==> src/rtl/move_select.sv <==
// Column-drop move selector: cursor steering, per-column fill tracking and a
// valid/ack handshake that offers one move at a time to a downstream board writer.
module move_select #(
  parameter int COLS = 7,
  parameter int ROWS = 6
) (
  input  logic       CLOCK,
  input  logic       reset,
  input  logic       left,
  input  logic       right,
  input  logic       drop,
  input  logic       freeze,
  input  logic       move_ack,
  output logic [2:0] cursor,
  output logic       move_valid,
  output logic [2:0] move_col,
  output logic [2:0] move_row,
  output logic       player,
  output logic       col_full_err,
  output logic       board_full
);

  localparam logic [2:0] LAST_COL = 3'(COLS - 1);
  localparam logic [2:0] ROWS_L   = 3'(ROWS);

  typedef enum logic {SELECT, OFFER} state_t;

  state_t     state_q;
  logic [2:0] cursor_q;
  logic [2:0] cnt_q [COLS];
  logic       player_q;
  logic       move_valid_q;
  logic [2:0] move_col_q;
  logic [2:0] move_row_q;
  logic       col_full_err_q;
  logic       board_full_q;

  logic [COLS-1:0] col_full;
  logic            cur_full;

  generate
    for (genvar gi = 0; gi < COLS; gi++) begin : g_full
      assign col_full[gi] = (cnt_q[gi] == ROWS_L);
    end
  endgenerate

  assign cur_full = col_full[cursor_q];

  always_ff @(posedge CLOCK) begin
    if (reset) begin
      state_q        <= SELECT;
      cursor_q       <= 3'd0;
      for (int i = 0; i < COLS; i++) cnt_q[i] <= 3'd0;
      player_q       <= 1'b0;
      move_valid_q   <= 1'b0;
      move_col_q     <= 3'd0;
      move_row_q     <= 3'd0;
      col_full_err_q <= 1'b0;
      board_full_q   <= 1'b0;
    end else begin
      col_full_err_q <= 1'b0;
      board_full_q   <= &col_full;
      case (state_q)
        SELECT: begin
          // drop wins over steering; a simultaneous left+right cancels out
          if (!freeze) begin
            if (drop) begin
              if (cur_full || board_full_q) begin
                col_full_err_q <= 1'b1;
              end else begin
                move_col_q   <= cursor_q;
                move_row_q   <= cnt_q[cursor_q];
                move_valid_q <= 1'b1;
                state_q      <= OFFER;
              end
            end else if (left && !right) begin
              cursor_q <= (cursor_q == 3'd0) ? LAST_COL : cursor_q - 3'd1;
            end else if (right && !left) begin
              cursor_q <= (cursor_q == LAST_COL) ? 3'd0 : cursor_q + 3'd1;
            end
          end
        end
        OFFER: begin
          // freeze does not cancel a pending offer
          if (move_ack) begin
            cnt_q[move_col_q] <= cnt_q[move_col_q] + 3'd1;
            player_q          <= ~player_q;
            move_valid_q      <= 1'b0;
            state_q           <= SELECT;
          end
        end
        default: state_q <= SELECT;
      endcase
    end
  end

  assign cursor       = cursor_q;
  assign move_valid   = move_valid_q;
  assign move_col     = move_col_q;
  assign move_row     = move_row_q;
  assign player       = player_q;
  assign col_full_err = col_full_err_q;
  assign board_full   = board_full_q;

endmodule

==> config.mk <==
export PLATFORM = asap7
export DESIGN_NAME = move_select
export DESIGN_NICKNAME = d
export VERILOG_FILES = /design/src/rtl/move_select.sv
export SDC_FILE = /design/constraint.sdc
export NUM_CORES = 1
export LEC_CHECK = 0
export BUFFER_PORTS_ARGS = -buffer_cell BUFx2_ASAP7_75t_R
export CORE_UTILIZATION = 55
export CORNER = BC
export CTS_CLUSTER_SIZE = 28
export DETAILED_ROUTE_END_ITERATION = 12
export MAX_ROUTING_LAYER = M5
export PLACE_DENSITY_LB_ADDON = 0.2
export REMOVE_ABC_BUFFERS = 1
export SKIP_CTS_REPAIR_TIMING = 1
export SLEW_MARGIN = 20
export SYNTH_ARGS = -nofsm -noshare
export SYNTH_HDL_FRONTEND = slang
export SYNTH_SLANG_ARGS = --single-unit
==> constraint.sdc <==
# times in ps, capacitances in fF
create_clock -name CLOCK -period 514 [get_ports CLOCK]
set_clock_uncertainty 20 [all_clocks]
set_input_delay 77.1 -clock CLOCK [delete_from_list [all_inputs] [get_ports CLOCK]]
set_output_delay 77.1 -clock CLOCK [all_outputs]
set_load 10 [all_outputs]
==> impl_metrics.json, run 1 <==
{
  "dr_total_vias": 2760,
  "ys_seq_elements": 41,
  "synth.cell_area_um2": 36.1,
  "min_period_ps": 317,
  "leakage_nw": 25.8,
  "synth_area_per_cell_um2": 0.117,
  "clkPwrFrac_pct": 31.0,
  "seq_power_share_pct": 47.1,
  "m2_length_um": 286,
  "regToRegSetupSlack_ps": 197,
  "crit_fanout": 15,
  "slowest_stage": "DFFHQNx1",
  "netlist.area_leader.share_pct": 33.2,
  "wire_per_inst_um": 1.93,
  "cellPowerDensity_mw_per_mm2": 7260,
  "fp.dieW_um": 10.1,
  "worst_path_most_repeated_cell": "OA211x2",
  "coreArea_um2": 63.0,
  "track_usage_pct": 11.8,
  "crit_chain": "INVx1 -> OA211x2 -> OR4x1 -> AO32x1 -> NAND2x1 -> OA211x2",
  "hold_viol_final": 0,
  "num_antenna_cells": 0,
  "grt_overflow": 0,
  "critPathBufInv": 1,
  "drtPass1Iterations": 4,
  "nFillCells": 355,
  "worstSetupPathDepth": 6,
  "synthMostInstantiatedCell": "INVx1",
  "yosysUniqueCellTypes": 30,
  "dieArea_um2": 102,
  "yosys.area.top_type": "DFFHQNx1",
  "maxCapViolations": 0,
  "drtAntennaViolNets": 0,
  "ys.flop_type": "DFFHQNx1",
  "synth_cells": 309,
  "numPortBuffers": 19,
  "holdPathStages": 2,
  "tns_ps": 0,
  "synth-async-reset-ratio_pct": 0,
  "die_y_um": 10.1,
  "initial_core_util_pct": 57.2,
  "m4_length_um": 70,
  "clockRootBuffer": "BUFx2",
  "synth_common_cells": "INVx1, DFFHQNx1, NAND2x1, OA211x2, OR3x1",
  "clk_pin_slew_worst_paths_ps": 29,
  "avgViaCountPerCell": 7.28,
  "vdd_ir_drop_max_mv": 2.05,
  "io_pins": 20,
  "routed_wl_um": 733,
  "fin_crit_sh_pct": 61.6,
  "grt_pass1_wl_um": 1170,
  "switching_share_pct": 30.2,
  "crit_path_end_kind": "flop",
  "hold_path_class": "reg -> reg",
  "dr_wl_m3_um": 355,
  "yosysSeqAreaShare_pct": 33.2,
  "p_comb_share_pct": 21.9,
  "maxSlewViolCount": 0,
  "timing.hold.ws_ps": 25.0,
  "critPathTopFamily": "compound AO/OA/AOI/OAI gates",
  "nets": 327,
  "worst_skew_pair.late_latency_ps": 40,
  "status": "finished clean",
  "cts_tree": "done",
  "cts_buffers": 5,
  "grt_pass1_vias": 2479,
  "crit_path_max_incr_delay_ps": 74,
  "relSlewSlack_pct": 53.4,
  "gp_congestion": 0.623,
  "crit_type": "reg -> reg",
  "ys_warn_count": 1,
  "arrival_ps": 329,
  "hpwl_um": 553,
  "intPower_mw": 0.196,
  "clock_path_buffers": 2,
  "power_mw": 0.281,
  "rsz0062_at_grt": "false",
  "fmax_mhz": 3160,
  "tightest_slew_ps": 149,
  "synth_area_leaders": "DFFHQNx1, OA211x2, NAND2x1",
  "crit_required_ps": 526,
  "htreeDepth": 2,
  "drive_gt1_share_pct": 29.0,
  "grt_max_degree": 34,
  "p_switching_mw": 0.0851,
  "first_iter_violations": 70,
  "syn_to_final_growth_pct": 7.48,
  "rows": 29,
  "setup_viol": 0,
  "r2r_cells": 6,
  "drc": 0,
  "cts_sinks": 41,
  "critPathLaunchType": "flop"
}
==> worst paths after layout <==
check                                                 end                      start
worst max-delay path                                 flop     cursor[0]$_SDFFE_PP0P_
worst min-delay path            cnt_q[3][0]$_SDFFCE_PN0P_  cnt_q[3][0]$_SDFFCE_PN0P_
worst max register to register                       flop     cursor[0]$_SDFFE_PP0P_
worst min register to register  cnt_q[3][0]$_SDFFCE_PN0P_  cnt_q[3][0]$_SDFFCE_PN0P_
==> power by group through the flow <==
stage / clock [mW] / combinational, mW / sequential (mW)
floorplan: 0 / 0.0492 / 0.139
global placement: 0 / 0.0610 / 0.137
finish: 0.0870 / 0.0616 / 0.133
CTS: 0.0877 / 0.0613 / 0.132
global route: 0.0915 / 0.0639 / 0.133
detailed placement: 0 / 0.0611 / 0.137
==> sequential cells by signal (all words and copies together) (netlist names), named ones only <==
name          count
move_col          3
move_row          3
board_full        1
move_valid        1
cursor            3
cnt_q            24
col_full_err      1
state_q           1
player            1
==> kinds of logic (layout without fill, tap and decap cells) <==
| family | count (synthesis) | count (layout) | synth area share (%) |
|---|---|---|---|
| AND/OR/NAND/NOR | 119 | 119 | 29.9 |
| AO/OA/AOI/OAI | 80 | 80 | 24.4 |
| buffers and inverters | 63 | 75 | 9.87 |
| flip-flops | 41 | 41 | 33.2 |
| XOR/XNOR | 6 | 6 | 2.71 |
==> metal layers <==
metal / global-route usage, % / share of wire [%]
M7: - / 0
M6: - / 0
M5: 2.37 / 2.7
M4: 2.11 / 9.5
M3: 18.4 / 48
M2: 20.8 / 39
==> worst reg2reg max path: cells and delay by family (launching register included) <==
| kind | cells | stage delay, ps |
|---|---|---|
| compound gates | 3 | 115 |
| flops | 1 | 74 |
| simple gates | 2 | 51 |
| buf+inv | 1 | 49 |
==> cells in the final DEF, fill, tap and decap left out, drive strengths merged, types with 2 or more instances in the layout <==
| cell | synthesis | final |
|---|---|---|
| OR4 | 10 | 10 |
| NAND2 | 32 | 32 |
| DFFHQN | 41 | 41 |
| AND3 | 21 | 21 |
| AO32 | 3 | 3 |
| NOR2 | 9 | 9 |
| AND4 | 4 | 4 |
| AND2 | 12 | 12 |
| AOI21 | 4 | 4 |
| OA21 | 9 | 9 |
| AO22 | 2 | 2 |
| OR3 | 22 | 22 |
| OA211 | 32 | 32 |
| OR2 | 5 | 5 |
| XNOR2 | 4 | 4 |
| BUF | 16 | 27 |
| INV | 47 | 48 |
| XOR2 | 2 | 2 |
| AO21 | 19 | 19 |
| OAI21 | 9 | 9 |
| OR5 | 3 | 3 |
==> area by class of cell <==
cell class	count	area (um2)	share of cell area, %
clock buffer	7	0.919	2.37
clock inverter	1	0.0729	0.188
inverter	47	2.10	5.42
multi-input combinational	205	20.5	53.0
sequential	41	12.0	30.9
tap	58	1.69	4.36
timing repair buffer	20	1.47	3.80
==> stage by stage <==
stage                     instances  worst slack [ps]  instance area, um2  util, %
after global placement          371               200                37.8     59.9
after floorplan                 293               185                34.6        -
final                           379               197                38.8     61.5
after detailed placement        371               199                37.8     59.9
after CTS                       379               198                38.8     61.5
after global routing            379               187                38.8     61.5
Power figures use the tool's default switching activity.
==> run 2, diff against run 1 <==
==> constraint.sdc (replaced) <==
# times in ps, capacitances in fF
create_clock -name CLOCK -period 321 [get_ports CLOCK]
set_clock_uncertainty 20 [all_clocks]
set_input_delay 48.15 -clock CLOCK [delete_from_list [all_inputs] [get_ports CLOCK]]
set_output_delay 48.15 -clock CLOCK [all_outputs]
set_load 10 [all_outputs]
==> impl_metrics.json, run 2 (synthesized netlist as in run 1, its figures left out) <==
{
  "status": "finished clean",
  "rsz0062_at_grt": "false",
  "worst_path_most_repeated_cell": "OA211x2",
  "slowest_stage": "DFFHQNx1",
  "critPathLaunchType": "flop",
  "clock_path_buffers": 2,
  "die_y_um": 10.1,
  "critPathBufInv": 1,
  "regToRegSetupSlack_ps": 66,
  "min_period_ps": 255,
  "fmax_mhz": 3920,
  "io_pins": 20,
  "cts_buffers": 5,
  "gp_congestion": 0.666,
  "rows": 29,
  "crit_type": "reg -> reg",
  "crit_chain": "INVx1 -> OA211x2 -> OR4x1 -> AO32x1 -> NAND2x1 -> OA211x2",
  "p_switching_mw": 0.135,
  "hold_path_class": "in -> reg",
  "largest_reg_flops": 24,
  "drtPass1Iterations": 4,
  "seq_power_share_pct": 51.0,
  "num_antenna_cells": 0,
  "fin_crit_sh_pct": 79.5,
  "drtAntennaViolNets": 0,
  "switching_share_pct": 32.7,
  "cts_tree": "done",
  "grt_max_degree": 20,
  "routed_wl_um": 749,
  "grt_pass1_vias": 2500,
  "clockRootBuffer": "BUFx2",
  "power_mw": 0.412,
  "fp.dieW_um": 10.1,
  "dr_total_vias": 2809,
  "coreArea_um2": 63.0,
  "maxSlewViolCount": 0,
  "nFillCells": 355,
  "critPathTopFamily": "compound AO/OA/AOI/OAI gates",
  "maxCapViolations": 0,
  "nets": 332,
  "htreeDepth": 2,
  "first_iter_violations": 36,
  "hpwl_um": 569,
  "relSlewSlack_pct": 76.8,
  "dieArea_um2": 102,
  "tightest_slew_ps": 74.2,
  "grt_pass1_wl_um": 1200,
  "initial_core_util_pct": 57.2,
  "cellPowerDensity_mw_per_mm2": 10600,
  "post-route-util_pct": 61.6,
  "crit_required_ps": 333,
  "clk_pin_slew_worst_paths_ps": 29,
  "crit_path_end_kind": "flop",
  "crit_path_max_incr_delay_ps": 43,
  "drive_gt1_share_pct": 30.1,
  "grt_overflow": 0,
  "intPower_mw": 0.277,
  "hold_viol_final": 0,
  "syn_to_final_growth_pct": 7.68,
  "track_usage_pct": 12.3,
  "arrival_ps": 267,
  "leakage_nw": 25.9,
  "layout_commonest_cell": "INVx1",
  "setup_viol": 0,
  "regMostFlops": "cnt_q",
  "final_cell_mix": "INVx1, DFFHQNx1, OA211x2, NAND2x1, BUFx2",
  "p_comb_share_pct": 24.8,
  "vdd_ir_drop_max_mv": 2.31,
  "worst_skew_pair.late_latency_ps": 41,
  "clkPwrFrac_pct": 24.2,
  "avgViaCountPerCell": 7.32,
  "crit_fanout": 14,
  "wire_per_inst_um": 1.95,
  "numPortBuffers": 19,
  "drc": 0,
  "cts_sinks": 41
}
[run 2: cell types whose count changed in the layout (fill, tap and decap cells not counted), sizes merged]
cell / change
BUF: +5
[run 2: per-stage QoR]
stage	TNS (ps)	hold WS [ps]	worst slack, ps	cells	cell area, um2
3_3_place_gp	0	23.1	71.9	376	38.2
2_1_floorplan	-16.1	21.7	-8.06	293	34.6
3_5_place_dp	0	23.4	69.1	376	38.2
4_1_cts	0	7.73	68.8	384	38.8
5_1_grt	0	7.07	59.7	384	38.8
6_report	0	8.24	65.8	384	38.8
[run 2: final cells by class]
class                      count  area [um2]  share of cell area, %
sequential                    41        12.0                   30.8
tap                           58        1.69                   4.36
clock inverter                 1      0.0729                  0.188
timing repair buffer          25        1.91                   4.92
clock buffer                   7       0.554                   1.43
multi-input combinational    205        20.5                   52.9
inverter                      47        2.10                   5.41
[run 2: power by group through the flow]
stage | Clock, mW | Sequential [mW] | Combinational, mW
final | 0.0996 | 0.210 | 0.102
after CTS | 0.100 | 0.210 | 0.102
after global routing | 0.106 | 0.211 | 0.106
after global placement | 0 | 0.218 | 0.101
after detailed placement | 0 | 0.218 | 0.101
after floorplan | 0 | 0.222 | 0.0787
[run 2: layer usage]
metal,global-route usage (%),vias to the layer above,part of all wire (%),wire length [um]
M6,-,0,0,0
M7,-,-,0,0
M1,-,1097,-,-
M3,19.5,152,50,373
M2,21.6,1541,39,289
M5,2.24,0,2.3,17
M4,2.11,19,9.2,69
[run 2: final timing paths]
path                             start                         to  depth (start not counted)
max             cursor[0]$_SDFFE_PP0P_                       flop                          6
min                           move_ack         state_q$_SDFF_PP0_                          3
max reg2reg     cursor[0]$_SDFFE_PP0P_                       flop                          6
min reg2reg  cnt_q[2][0]$_SDFFCE_PN0P_  cnt_q[2][0]$_SDFFCE_PN0P_                          2
[run 2: worst reg2reg max path, stage by stage (launching register included)]
cell,delay (ps)
DFFHQNx1,43
INVx1,29
OA211x2,43
OR4x1,37
AO32x1,42
NAND2x1,12
OA211x2,21
==> run 3, diff against run 2 <==
--- a/config.mk
+++ b/config.mk
@@ -6,7 +6,7 @@
 export NUM_CORES = 1
 export LEC_CHECK = 0
 export BUFFER_PORTS_ARGS = -buffer_cell BUFx2_ASAP7_75t_R
-export CORE_UTILIZATION = 55
+export CORE_UTILIZATION = 54
 export CORNER = BC
 export CTS_CLUSTER_SIZE = 28
 export DETAILED_ROUTE_END_ITERATION = 12
==> constraint.sdc (replaced) <==
# times in ps, capacitances in fF
create_clock -name CLOCK -period 210 [get_ports CLOCK]
set_clock_uncertainty 20 [all_clocks]
set_input_delay 31.5 -clock CLOCK [delete_from_list [all_inputs] [get_ports CLOCK]]
set_output_delay 31.5 -clock CLOCK [all_outputs]
set_load 10 [all_outputs]
==> impl_metrics.json, run 3 (synthesized netlist as in run 1, its figures left out) <==
{
  "relSlewSlack_pct": 85.4,
  "dp.cells": 421,
  "cellPowerDensity_mw_per_mm2": 17700,
  "placed_area_um2": 42.4,
  "cts_buffers": 5,
  "crit_required_ps": 221,
  "grt.m2_usage_pct": 23.7,
  "clockRootBuffer": "BUFx2",
  "clk_pin_slew_worst_paths_ps": 32,
  "cts_tree": "done",
  "leakage_nw": 33.5,
  "final_cell_mix": "BUFx3, INVx1, DFFHQNx1",
  "fin_crit_sh_pct": 110,
  "r2r_end": "cnt_q[1][2]$_SDFFCE_PN0P_",
  "rsz0062_at_grt": "true",
  "dr_total_vias": 3011,
  "syn_to_final_growth_pct": 22.9,
  "timing.hold.ws_ps": 0.431,
  "tns_ps": -296,
  "r2r_cells": 7,
  "gp_congestion": 0.622,
  "coreArea_um2": 63.4,
  "vdd_ir_drop_max_mv": 4.95,
  "maxSlewViolCount": 0,
  "grt_pass1_wl_um": 1260,
  "htreeDepth": 2,
  "drtAntennaViolNets": 0,
  "numPortBuffers": 19,
  "min_period_ps": 230,
  "worst_slack_ps": -20.0,
  "setup_viol": 30,
  "initial_core_util_pct": 56.9,
  "first_iter_violations": 59,
  "status": "complete, but fails checks",
  "use_m4_pct": 2.26,
  "fin_cells": 433,
  "fmax_mhz": 4350,
  "io_pins": 20,
  "crit_chain": "BUFx6f -> NAND2x1 -> OA211x2 -> OR3x1 -> OA211x2 -> XNOR2x1 -> OAI21x1",
  "drc": 0,
  "cts_sinks": 41,
  "crit_path_end_kind": "flop",
  "clock_path_buffers": 2,
  "regMostFlops": "cnt_q",
  "maxCapViolations": 0,
  "layout_commonest_cell": "BUFx3",
  "grt_max_degree": 25,
  "rows": 29,
  "post-route-util_pct": 69.9,
  "hold_path_class": "in -> reg",
  "tightest_slew_ps": 46.7,
  "dp_slack_ps": -21.3,
  "violations": "setup timing",
  "wire_per_inst_um": 1.88,
  "num_antenna_cells": 0,
  "worst_path_most_repeated_cell": "OA211x2",
  "final_cell_area_um2": 44.3,
  "hold_viol_final": 0,
  "slowest_stage": "DFFHQNx1",
  "cp-endpoint": "cnt_q[1][2]$_SDFFCE_PN0P_",
  "hpwl_um": 632,
  "drtPass1Iterations": 4,
  "die_y_um": 10.2,
  "grt_pass1_vias": 2668,
  "arrival_ps": 240,
  "crit_path_max_incr_delay_ps": 43,
  "drive_gt1_share_pct": 40.3,
  "grtUsagem3_pct": 19.7,
  "crit_fanout": 10,
  "power_mw": 0.782,
  "grt.busiest_layer": "M2",
  "crit_type": "reg -> reg",
  "dieArea_um2": 103,
  "grt_overflow": 0,
  "avgViaCountPerCell": 6.95,
  "regToRegSetupSlack_ps": -20,
  "critPathLaunchType": "flop",
  "largest_reg_flops": 24,
  "nets": 381,
  "worst_skew_pair.late_latency_ps": 42,
  "track_usage_pct": 13.0,
  "routed_wl_um": 814,
  "fp.dieW_um": 10.2
}
## run 3: cell types whose count changed in the layout (fill, tap and decap cells not counted)
| cell | before | now |
|---|---|---|
| BUFx24 | 0 | 2 |
| BUFx6f | 0 | 7 |
| DFFHQNx1 | 41 | 38 |
| AO32x1 | 3 | 2 |
| DFFHQNx2 | 0 | 3 |
| BUFx3 | 6 | 48 |
| BUFx2 | 25 | 24 |
| AO32x2 | 0 | 1 |
| INVx3 | 2 | 1 |
## run 3: worst min-delay path by stage
| stage | from | end | slack [ps] | cells after the start |
|---|---|---|---|---|
| floorplan | reset | cursor[0]$_SDFFE_PP0P_ | 6 | 1 |
| global placement | cnt_q[3][0]$_SDFFCE_PN0P_ | cnt_q[3][0]$_SDFFCE_PN0P_ | 22 | 2 |
| detailed placement | cnt_q[3][0]$_SDFFCE_PN0P_ | cnt_q[3][0]$_SDFFCE_PN0P_ | 23 | 2 |
| CTS | move_ack | state_q$_SDFF_PP0_ | -12 | 3 |
| global route | move_ack | state_q$_SDFF_PP0_ | 0.02 | 4 |
| finish | move_ack | state_q$_SDFF_PP0_ | 0.4 | 4 |
## run 3: cell type report
class	instances	area, um2
Fill cell	342	19.1
Timing Repair Buffer	74	6.65
Sequential cell	41	12.0
Inverter	47	2.10
Clock buffer	8	1.31
Tap cell	58	1.69
Multi-Input combinational cell	205	20.6
## run 3: worst max-delay path, delay by kind of cell, from the launching register on
family,cells,cell delay (ps)
AOI/OAI and AO/OA,3,74
xor gates and xnor gates,1,28
buffers and inverters,1,18
DFF,1,43
and+or+nand+nor,2,33
## run 3: power by group
part,internal (mW),switching [mW]
sequential,0.307,0.00838
combinational,0.0902,0.105
clock,0.165,0.106
total,0.562,0.220
## run 3: per-layer routing
metal	vias to the layer above	routed length [um]
M1	1195	-
M2	1610	328
M3	185	393
M4	21	73
M5	0	18
M6	0	0
M7	-	0
